**src/rtl/dest_drain_arbiter.sv**
```systemverilog
// dest_drain_arbiter
// Drains the D0/D1 destination FIFOs with round-robin pops, buffers the
// returned words in a 4-entry tagged queue and presents one merged
// ready/valid stream. Also reports INIT/IDLE/ACTIVE status.
// Optional feature: define DRAIN_COUNTERS_EN to build the per-destination
// delivered-word counters; otherwise cnt_D0/cnt_D1 are tied to 0.

module dest_drain_arbiter #(
    parameter int DATA_WIDTH = 6,
    parameter int CNT_WIDTH  = 8
) (
    input  logic                  clk,
    input  logic                  reset,
    input  logic                  init,
    input  logic                  empty_fifo_D0,
    input  logic                  empty_fifo_D1,
    input  logic [DATA_WIDTH-1:0] data_out_D0,
    input  logic [DATA_WIDTH-1:0] data_out_D1,
    input  logic                  ready_in,
    output logic                  D0_pop,
    output logic                  D1_pop,
    output logic [DATA_WIDTH-1:0] data_out,
    output logic                  valid_out,
    output logic                  dest_out,
    output logic                  idle_out,
    output logic                  active_out,
    output logic [CNT_WIDTH-1:0]  cnt_D0,
    output logic [CNT_WIDTH-1:0]  cnt_D1
);

    typedef enum logic [1:0] {
        ST_INIT,
        ST_IDLE,
        ST_ACTIVE
    } state_t;

    state_t state;

    // Round-robin pointer: 0 = D0 granted last, 1 = D1 granted last
    logic last;

    // Pop in flight (FIFO consumes it at the next edge) and its source
    logic pop_q;
    logic pop_sel;

    // Word arriving on data_out_Dx this cycle and its source
    logic cap_q;
    logic cap_sel;

    // Output queue storage
    logic [DATA_WIDTH-1:0] q_data [4];
    logic [3:0]            q_dest;
    logic [1:0]            wr_ptr;
    logic [1:0]            rd_ptr;
    logic [2:0]            count;
    logic [1:0]            head_idx;

    logic [2:0] credit;
    logic       room;
    logic       elig0;
    logic       elig1;
    logic       grant0;
    logic       grant1;
    logic       enq;
    logic       deq;
    logic       pending;
    logic       any_data;

    // The pop strobes are themselves the "pop issued" record
    assign pop_q   = D0_pop | D1_pop;
    assign pop_sel = D1_pop;

    // Credit counts queued words plus everything still in the pipeline;
    // the same-cycle dequeue is deliberately ignored, so the queue cannot overflow
    assign credit = count + {2'b00, pop_q} + {2'b00, cap_q};
    assign room   = (credit < 3'd4);

    // A FIFO is never popped twice in a row because its empty flag lags the pop
    assign elig0  = init & ~empty_fifo_D0 & ~D0_pop & room;
    assign elig1  = init & ~empty_fifo_D1 & ~D1_pop & room;
    assign grant0 = elig0 & (~elig1 | last);
    assign grant1 = elig1 & (~elig0 | ~last);

    assign enq       = cap_q;
    assign valid_out = (count != 3'd0);
    assign deq       = valid_out & ready_in;

    // With an empty queue the slot behind rd_ptr still holds the last word shown
    assign head_idx = (count == 3'd0) ? (rd_ptr - 2'd1) : rd_ptr;
    assign data_out = q_data[head_idx];
    assign dest_out = q_dest[head_idx];

    assign pending  = pop_q | cap_q | (count != 3'd0);
    assign any_data = ~empty_fifo_D0 | ~empty_fifo_D1;

    // Register the arbitration result as the pop strobes and advance the round-robin pointer
    always_ff @(posedge clk or negedge reset) begin
        if (!reset) begin
            D0_pop <= 1'b0;
            D1_pop <= 1'b0;
            last   <= 1'b1;
        end else begin
            D0_pop <= grant0;
            D1_pop <= grant1;
            if (grant0 | grant1)
                last <= grant1;
        end
    end

    // Track that a popped word will be on the FIFO read port next cycle
    always_ff @(posedge clk or negedge reset) begin
        if (!reset) begin
            cap_q   <= 1'b0;
            cap_sel <= 1'b0;
        end else begin
            cap_q   <= pop_q;
            cap_sel <= pop_sel;
        end
    end

    // Output queue: capture arriving words at the tail, retire the head on handshake
    always_ff @(posedge clk or negedge reset) begin
        if (!reset) begin
            for (int i = 0; i < 4; i++)
                q_data[i] <= '0;
            q_dest <= '0;
            wr_ptr <= '0;
            rd_ptr <= '0;
            count  <= '0;
        end else begin
            if (enq) begin
                q_data[wr_ptr] <= cap_sel ? data_out_D1 : data_out_D0;
                q_dest[wr_ptr] <= cap_sel;
                wr_ptr         <= wr_ptr + 2'd1;
            end
            if (deq)
                rd_ptr <= rd_ptr + 2'd1;
            case ({enq, deq})
                2'b10:   count <= count + 3'd1;
                2'b01:   count <= count - 3'd1;
                default: count <= count;
            endcase
        end
    end

    // Status state machine with registered idle/active flags
    always_ff @(posedge clk or negedge reset) begin
        if (!reset) begin
            state      <= ST_INIT;
            idle_out   <= 1'b0;
            active_out <= 1'b0;
        end else begin
            case (state)
                ST_INIT: begin
                    if (init) begin
                        state      <= ST_IDLE;
                        idle_out   <= 1'b1;
                        active_out <= 1'b0;
                    end
                end
                ST_IDLE: begin
                    if (!init) begin
                        state      <= ST_INIT;
                        idle_out   <= 1'b0;
                        active_out <= 1'b0;
                    end else if (any_data || pending) begin
                        state      <= ST_ACTIVE;
                        idle_out   <= 1'b0;
                        active_out <= 1'b1;
                    end
                end
                ST_ACTIVE: begin
                    if (!init) begin
                        if (!pending) begin
                            state      <= ST_INIT;
                            idle_out   <= 1'b0;
                            active_out <= 1'b0;
                        end
                    end else if (!any_data && !pending) begin
                        state      <= ST_IDLE;
                        idle_out   <= 1'b1;
                        active_out <= 1'b0;
                    end
                end
                default: begin
                    state      <= ST_INIT;
                    idle_out   <= 1'b0;
                    active_out <= 1'b0;
                end
            endcase
        end
    end

`ifdef DRAIN_COUNTERS_EN
    // Count delivered words per destination, wrapping naturally
    always_ff @(posedge clk or negedge reset) begin
        if (!reset) begin
            cnt_D0 <= '0;
            cnt_D1 <= '0;
        end else if (deq) begin
            if (dest_out)
                cnt_D1 <= cnt_D1 + CNT_WIDTH'(1);
            else
                cnt_D0 <= cnt_D0 + CNT_WIDTH'(1);
        end
    end
`else
    assign cnt_D0 = '0;
    assign cnt_D1 = '0;
`endif

endmodule

```
**config.mk**
```make
export PLATFORM = asap7
export DESIGN_NAME = dest_drain_arbiter
export DESIGN_NICKNAME = d
export VERILOG_FILES = /design/src/rtl/dest_drain_arbiter.sv
export SDC_FILE = /design/constraint.sdc
export NUM_CORES = 1
export LEC_CHECK = 0
export BUFFER_PORTS_ARGS = -buffer_cell BUFx2_ASAP7_75t_R
export CORE_ASPECT_RATIO = 1.25
export CORE_MARGIN = 3
export CORE_UTILIZATION = 55
export CORNER = BC
export CTS_CLUSTER_DIAMETER = 40
export DETAILED_ROUTE_END_ITERATION = 10
export PLACE_DENSITY = 0.79
export SLEW_MARGIN = 0
export SYNTH_ARGS = -nofsm -noshare
export SYNTH_HDL_FRONTEND = slang
export SYNTH_SLANG_ARGS = --single-unit
```
**constraint.sdc**
```tcl
# times in ps, capacitances in fF
create_clock -name clk -period 198 [get_ports clk]
set_input_delay 9.9 -clock clk [delete_from_list [all_inputs] [get_ports clk]]
set_output_delay 9.9 -clock clk [all_outputs]
set_load 1 [all_outputs]
```
# --- Word-level counts from Yosys, hierarchy flattened ---
# Cells that the tools add are included.
totals:
  ff_bits: 44
  input_bits: 18
  output_inout_bits: 28
  wordCells: 108
op_classes:
  add_sub_neg: 7
  n_lt_le_gt_ge: 7
  n_eq_ne: 8
  muxes: 34
  n_bitwise: 25
  reduce_logical: 11
ops:
  columns: ["op", "n"]
  rows:
  - ["$bwmux W24", 1]
  - ["$mux W6", 4]
  - ["$mux W2", 7]
  - ["$mux W1", 13]
  - ["$bmux W6 S2", 1]
  - ["$demux W6 S2", 1]
  - ["$and A1 B1 Y1", 9]
  - ["$ne A3 B3 Y1 const B", 3]
  - ["$not A1 Y1", 7]
  - ["$or A1 B1 Y1", 7]
  - ["$add A3 B1 Y3", 2]
  - ["$ge A3 B3 Y1 const B", 2]
  - ["$lt A2 B3 Y1 const B", 2]
  - ["$not A2 Y3", 2]
  - ["$pmux W1 S3", 2]
  - ["$pmux W2 S3", 1]
  - ["$pmux W3 S2", 1]
  - ["$add A2 B1 Y2 const B", 2]
  - ["$bwmux W4", 1]
  - ["$eq A2 B1 Y1 const B", 2]
  - ["$eq A2 B2 Y1 const B", 2]
  - ["$reduce_and A4 Y1", 1]
  - ["$add A3 B1 Y3 const B", 1]
  - ["$logic_and A1 B1 Y1", 3]
  - ["other kinds (14)", 15]

# --- Logic depth before layout (Yosys ltp) ---
# Gate-level depths: netlist of run 1.
depth:
  depth_word: 9
  depth_mapped: 7
  mapped_depth_nobuf: 5

# --- Worst setup path after synthesis of run 1 ---
# No wires, ideal clock.
synth_timing:
  path_kind: "register -> output"
  start: "register rd_ptr[0]"
  end: "output data_out[1]"
  t_arrival_ps: 169.6
  required_time_ps: 188.1
  path_slack_ps: 18.5
  stages_incl_launch_ff: 6
  path_cell_list: "DFFASRHQNx1 AND4x2 XNOR2x2 BUFx6f OR3x1 AND4x2"
synth_between:
  elab_chain_len: 6
synth_rtl:
  columns: ["element", "line_no", "text"]
  rows:
  - ["start, declared", "54", "logic [1:0] rd_ptr;"]
  - ["start signal, assigned", "137", "rd_ptr <= rd_ptr + 2'd1;"]
  - ["$sub A2 B1 Y2", "89", "assign head_idx = (count == 3'd0) ? (rd_ptr - 2'd1) : rd_ptr;"]
  - ["$mux W2 *", "89", null]
  - ["$not A2 Y3 (implied by the code) *", "90", "assign data_out = q_data[head_idx];"]
  - ["$bmux W6 S2 *", "90", null]
  - ["$mux W6 (implied by the code) * (2 in a row)", "90", null]
  - ["end, declared", "22", "output logic [DATA_WIDTH-1:0] data_out,"]
# Mark *: on every way between the ends. The rest lies on a longest branch, timed or not. The select of a mux whose other input is x is not followed.

# --- Worst setup path after layout of run 1 ---
layout_timing:
  start: "register count[0]"
  end: "output data_out[0]"
layout_between:
  elab_chain_len: 6
layout_rtl:
  columns: ["element", "line_no", "text"]
  rows:
  - ["start, declared", "55", "logic [2:0] count;"]
  - ["start signal, assigned", "139", "2'b10: count <= count + 3'd1;"]
  - ["start signal, assigned", "140", "2'b01: count <= count - 3'd1;"]
  - ["start signal, assigned", "141", "default: count <= count;"]
  - ["$logic_not A3 Y1", "89", null]
  - ["$mux W2", "89", null]
  - ["$not A2 Y3 (implied by the code)", "90", null]
  - ["$bmux W6 S2", "90", null]
  - ["$mux W6 (implied by the code) (2 in a row)", "90", null]
# Every way passes these cells. The select of a mux whose other input is x is not followed.

==> impl_metrics.json, run 1 <==
{
  "outcome": "finished, violations left",
  "violations": "setup timing",
  "start_util": 0.567,
  "fmax_ghz": 4.31,
  "synth_common_cells": "DFFASRHQNx1 (42), INVx1 (40), NAND2x1 (33), OR3x1 (33), OA21x2 (31)",
  "sw_frac_of_total": 0.368,
  "pre_cts_ws_ps": 6.87,
  "ys.flop_type": "DFFASRHQNx1",
  "drc_errors": 0,
  "async_flop_share": 1.00,
  "critPathLaunchType": "register",
  "min_period_ps": 232,
  "regArea_um2": 15.9,
  "clk_path_buf_depth": 2,
  "multi_input_area_um2": 16.4,
  "gp_congestion": 0.536,
  "io_buffers": 29,
  "fin_cells": 430,
  "finalSetupViolations": 7,
  "path_clk_slew_ps": 27,
  "htree_levels": 2,
  "viasPerCell": 5.96,
  "switchingPower_mw": 0.856,
  "reg2reg_setup_slack_ps": 19,
  "critPathMaxFanout": 14,
  "hold_start": "ready_in",
  "cts_tree": "done",
  "die_h_um": 15.2,
  "vias": 2563,
  "finalMaxSlewViolations": 0,
  "hold_path.class": "primary input to register",
  "root_buffer": "BUFx2",
  "endpoint": "data_out[0]",
  "fin_ws_ps": -33.8,
  "layout-drive-gt1-share": 0.365,
  "relSlewSlack": 0.728,
  "grt_max_degree": 23,
  "grt_pass1_vias": 2377,
  "final_area_um2": 44.2,
  "r2r-end": "D0_pop$_DFF_PN0_",
  "fin_nets": 381,
  "worst_ep_required_time_ps": 188,
  "cellLeakagePower_nw": 23.2,
  "netlist_area_um2": 36.8,
  "reg2reg_from": "cap_q$_DFF_PN0_",
  "ys_seq_area_frac": 0.432,
  "arrival_ps": 222,
  "intPower_mw": 1.47,
  "p_seq_frac": 0.300,
  "clock_power_share": 0.087,
  "reg2reg_depth": 5,
  "synthTopCellsByArea": "DFFASRHQNx1 (43%), OA21x2 (8.6%), NAND2x1 (7.8%)",
  "synth.most_common_cell": "DFFASRHQNx1",
  "grt_overflow": 0,
  "hold_violations": 0,
  "netlist.area_leader.share": 0.432,
  "critical_path_class": "register to output port",
  "fin_total_pwr_mw": 2.33,
  "synth_seq_cells": 42,
  "antennaDiodeCount": 0,
  "clk-insertion-delay-late_ps": 41,
  "ios": 46,
  "hpwl_um": 588,
  "dieArea_um2": 202,
  "fp.coreArea_um2": 65.0,
  "cts_made_buffers": 5,
  "tightest_slew_ps": 87.1,
  "firstDrtPassIters": 4,
  "p_comb_frac": 0.613,
  "hold_ws_ps": 2.82,
  "end_kind": "output port",
  "wirelength_um": 756,
  "routedWlPerCell_um": 1.76,
  "n_fill_cell": 360,
  "rsz0062_at_grt": "yes",
  "maxCapViolCount": 0,
  "grt_pass1_wl_mm": 1.20,
  "die_w_um": 13.3,
  "grt_usage": 0.0457,
  "synth_area_per_cell_um2": 0.135,
  "ant_nets": 0,
  "synth_cell_type_count": 32,
  "final.setup_skew_ps": 3.39,
  "p_per_area_nw_per_um2": 52600,
  "peakVddDrop_v": 0.0113,
  "ys.warnings.count": 1,
  "synth_cells": 273,
  "final.period_utilization": 1.17,
  "numClockSinks": 42,
  "drtIter0Drc": 50,
  "place_area_um2": 42.0,
  "dp_cells": 408,
  "crit_start": "count[0]$_DFFE_PN0P_",
  "synth_area_leader_cell": "DFFASRHQNx1",
  "num_rows": 33,
  "area_delta_synth_final_pct": 19.9
}
==> timing repair <==
action	in CTS	in global routing
hold buffers	6	3
setup endpoints to repair	7	7
pin swaps	4	0
setup buffers	5	0
gates resized for setup	6	0
hold endpoints to repair	28	5
==> worst min path at each step <==
stage | cells after the start | slack [ps] | to
floorplan | 0 | -16 | last$_DFFE_PN1P_
global placement | 1 | 22 | q_data[3]$_DFFE_PN0P_
detailed placement | 1 | 22 | q_data[8]$_DFFE_PN0P_
CTS | 3 | 0.3 | q_data[10]$_DFFE_PN0P_
global route | 4 | 2 | D0_pop$_DFF_PN0_
finish | 3 | 3 | rd_ptr[0]$_DFFE_PN0P_
==> area by class of cell <==
type                            instances  share of cell area
Tie cell                               58              0.0574
Sequential cell                        42               0.360
Clock buffer                            7              0.0175
Multi-Input combinational cell        159               0.371
Inverter                               41              0.0422
Clock inverter                          1             0.00198
Timing Repair Buffer                   56               0.106
Tap cell                               66              0.0435
==> stage by stage <==
step / setup TNS (ps) / utilization
after floorplan: 0 / -
final: -231 / 0.680
after global routing: -271 / 0.680
after detailed placement: 0 / 0.647
after global placement: 0 / 0.647
after CTS: -224 / 0.677
==> power by group through the flow <==
stage / clock, mW / sequential, mW / combinational, mW
3_3_place_gp: 0 / 0.706 / 1.32
5_1_grt: 0.214 / 0.708 / 1.50
2_1_floorplan: 0 / 0.695 / 1.15
6_report: 0.203 / 0.697 / 1.43
4_1_cts: 0.203 / 0.698 / 1.44
3_5_place_dp: 0 / 0.709 / 1.34
==> state kept, by name (all words and copies together), names as in the netlist <==
signal / count
q_data: 24
q_dest: 4
count: 3
rd_ptr: 2
wr_ptr: 2
D0_pop: 1
D1_pop: 1
active_out: 1
cap_q: 1
cap_sel: 1
idle_out: 1
last: 1
==> routing by layer <==
metal	share of wire	track usage	up-vias	wire length [µm]
M1	-	-	991	-
M2	0.32	0.0923	1385	245
M3	0.48	0.0892	160	360
M4	0.14	0.0259	27	108
M5	0.054	0.0157	0	41
M6	0	0	0	0
M7	0	0	-	0
==> cells in the final DEF, fill, tap and decap left out, types with 2 or more instances in the layout <==
cell         netlist  final
AND2x2             9      9
AND3x1             5      5
AND4x2             9      9
AO21x1             9      9
AO31x2             2      2
BUFx2             23     37
BUFx3              0     20
BUFx6f             6      4
DFFASRHQNx1       42     42
INVx1             40     40
NAND2x1           33     33
OA211x2            2      2
OA21x2            31     31
OAI21x1            3      3
OR2x2              2      2
OR3x1             33     33
OR3x2              2      2
TIEHIx1            1     42
TIELOx1            1     16
XNOR2x1            2      2
XNOR2x2            4      4
XOR2x2             3      3
==> critical path, cell delays in order (launching register included) <==
cell and delay [ps]:
DFFASRHQNx1 52, AND4x2 33, XNOR2x2 36, OR3x1 18, AND4x2 25, BUFx3 13
==> kinds of logic (layout without fill, tap and decap cells) <==
group | count (synthesis) | in the layout | synth area share
other | 2 | 58 | 0.00237
buffers and inverters | 70 | 105 | 0.120
adders and majority gates | 1 | 1 | 0.00356
and+or+nand+nor | 97 | 97 | 0.243
AOI/OAI and AO/OA | 51 | 51 | 0.154
DFF | 42 | 42 | 0.432
xor gates and xnor gates | 10 | 10 | 0.0447
Power figures use the tool's default switching activity.
==> inputs of run 2 (changes only) <==
--- a/config.mk
+++ b/config.mk
@@ -5,6 +5,7 @@
 export SDC_FILE = /design/constraint.sdc
 export NUM_CORES = 1
 export LEC_CHECK = 0
+export ABC_AREA = 1
 export BUFFER_PORTS_ARGS = -buffer_cell BUFx2_ASAP7_75t_R
 export CORE_ASPECT_RATIO = 1.25
 export CORE_MARGIN = 3
==> run 2 against run 1 <==
Effect of this change: the flow still finishes with violations (setup timing); combinational power about the same; die area is 1.5% higher; utilization up 1.7 points; clock-buffer cell count rose by 1; via count rose by 0.62%; hold slack worse by 1.5 ps; setup slack better by 7.9 ps; largest cell class unchanged; highest routed layer unchanged.
==> impl_metrics.json, run 2 <==
{
  "netlist_area_um2": 37.8,
  "antennaDiodeCount": 0,
  "synth.most_common_cell": "NAND2x1",
  "firstDrtPassIters": 2,
  "reg2reg_depth": 4,
  "vias": 2579,
  "fin_util": 0.697,
  "violations": "setup timing",
  "gp_congestion": 0.562,
  "mostFrequentLayoutCells": "NAND2x1 (48), INVx1 (44), DFFASRHQNx1 (42), TIEHIx1 (42), BUFx2 (40)",
  "maxCapViolCount": 0,
  "drtIter0Drc": 39,
  "critical_path_class": "register to output port",
  "start_util": 0.578,
  "tightest_slew_ps": 86.2,
  "fmax_ghz": 4.47,
  "hold_violations": 0,
  "htree_levels": 2,
  "ant_nets": 0,
  "pre_cts_ws_ps": 7.39,
  "largestRegisters": "q_data: 24 flops, q_dest: 4 flops, count: 3 flops",
  "root_buffer": "BUFx2",
  "routedWlPerCell_um": 1.68,
  "whs_path_depth": 5,
  "clk-insertion-delay-late_ps": 39,
  "synthTopCellsByArea": "DFFASRHQNx1 (42%), NAND2x1 (11%), AO21x1 (6.9%)",
  "largest-register": "q_data",
  "synth_common_cells": "NAND2x1 (48), INVx1 (45), DFFASRHQNx1 (42)",
  "synth_cell_type_count": 25,
  "finalMaxSlewViolations": 0,
  "rsz0062_at_grt": "yes",
  "synth_area_leader_cell": "DFFASRHQNx1",
  "cellLeakagePower_nw": 22.3,
  "final.period_utilization": 1.13,
  "peakVddDrop_v": 0.0117,
  "min_period_ps": 224,
  "final.setup_skew_ps": 4.04,
  "ys_seq_area_frac": 0.421,
  "min_to": "D0_pop$_DFF_PN0_",
  "fin_nets": 404,
  "wl_m3_um": 416,
  "grt_pass1_wl_mm": 1.22,
  "synth_area_per_cell_um2": 0.130,
  "ios": 46,
  "finalSetupViolations": 7,
  "wl_m4_um": 47,
  "cts_tree": "done",
  "synth_cells": 290,
  "wirelength_um": 760,
  "ys.flop_type": "DFFASRHQNx1",
  "p_per_area_nw_per_um2": 49200,
  "hold_path.class": "primary input to register",
  "cts_made_buffers": 5,
  "end_kind": "output port",
  "largest_reg_flops": 24,
  "r2r-end": "q_data[0]$_DFFE_PN0P_",
  "reg2reg_setup_slack_ps": 12,
  "hold_ws_ps": 1.32,
  "outcome": "finished, violations left",
  "die_w_um": 13.4,
  "layout-drive-gt1-share": 0.276,
  "grt_overflow": 0,
  "ys.warnings.count": 1,
  "synth_seq_cells": 42,
  "clk_path_buf_depth": 2,
  "die_h_um": 15.3,
  "drc_errors": 0,
  "reg2reg_from": "cap_sel$_DFF_PN0_",
  "io_buffers": 29,
  "arrival_ps": 214,
  "dieArea_um2": 205,
  "num_rows": 33,
  "fin_ws_ps": -25.9,
  "grt_max_degree": 26,
  "fp.coreArea_um2": 65.4,
  "numClockSinks": 42,
  "fin_total_pwr_mw": 2.25,
  "final_common_cell": "NAND2x1",
  "area_delta_synth_final_pct": 20.7,
  "critPathMaxFanout": 5,
  "relSlewSlack": 0.731,
  "grt_pass1_vias": 2540,
  "netlist.area_leader.share": 0.421,
  "critPathLaunchType": "register",
  "grt_usage": 0.0458,
  "hold_start": "empty_fifo_D0",
  "path_clk_slew_ps": 28,
  "worst_ep_required_time_ps": 188,
  "async_flop_share": 1.00,
  "hpwl_um": 601,
  "wl_m2_um": 238,
  "viasPerCell": 5.69
}
## run 2: final cells by class
class                   count  area [µm²]
clock buffers               8       0.846
fillers                   390        19.8
inverters                  45        1.98
multi-input cells         177        17.7
flip-flops and latches     42        15.9
well taps                  66        1.92
tie cells                  58        2.54
repair buffers             57        4.72
## run 2: how the worst max path moves through the flow
| stage | start | endpoint | slack (ps) | cells after the start |
|---|---|---|---|---|
| after floorplan | count[2]$_DFFE_PN0P_ | data_out[2] | 11 | 6 |
| after global placement | count[2]$_DFFE_PN0P_ | dest_out | 13 | 6 |
| after detailed placement | count[2]$_DFFE_PN0P_ | dest_out | 7 | 6 |
| after CTS | count[2]$_DFFE_PN0P_ | data_out[4] | -28 | 7 |
| final | count[2]$_DFFE_PN0P_ | data_out[0] | -26 | 7 |
| after global routing | count[1]$_DFFE_PN0P_ | data_out[5] | -34 | 7 |
## run 2: repair_timing
action | CTS | global route
setup buffers | 6 | 2
endpoints found under the setup margin | 7 | 7
gates resized for setup | 7 | 2
gates cloned | 0 | 1
hold endpoints to repair | 30 | 1
pin swaps | 10 | 7
hold buffers | 10 | 1
## run 2: layer usage
| layer | global-route usage | vias up | share of wire |
|---|---|---|---|
| M1 | - | 1010 | - |
| M2 | 0.0807 | 1395 | 0.31 |
| M3 | 0.106 | 128 | 0.55 |
| M4 | 0.0132 | 46 | 0.062 |
| M5 | 0.0208 | 0 | 0.075 |
| M6 | 0 | 0 | 0 |
| M7 | 0 | - | 0 |
## run 2: power breakdown
part	leakage [nW]	switching [mW]	internal, mW	total, mW
registers	4.81	0.0940	0.524	0.618
logic	16.8	0.720	0.708	1.43
clock network	0.641	0.103	0.0974	0.200
total	22.3	0.917	1.33	2.25
## run 2: cell families after synthesis
| kind of cell | Yosys count | synth area share |
|---|---|---|
| other | 2 | 0.00231 |
| buffers and inverters | 69 | 0.108 |
| AND/OR/NAND/NOR | 104 | 0.260 |
| flip-flops | 42 | 0.421 |
| XOR/XNOR | 11 | 0.0467 |
| AO/OA/AOI/OAI | 62 | 0.162 |
## run 2: critical path: stages (launching register included)
cell and delay [ps]:
DFFASRHQNx1 54, NAND3x2 24, XNOR2x2 32, BUFx3 20
NAND2x1 9, AO21x1 15, NAND2x1 7, BUFx3 13
## run 2: through the flow
stage	instance area, µm²	instances	setup TNS, ps
final	45.6	453	-173
after global routing	45.6	453	-233
after CTS	45.2	449	-180
after detailed placement	42.9	425	0
after global placement	42.9	425	0
after floorplan	40.3	346	0
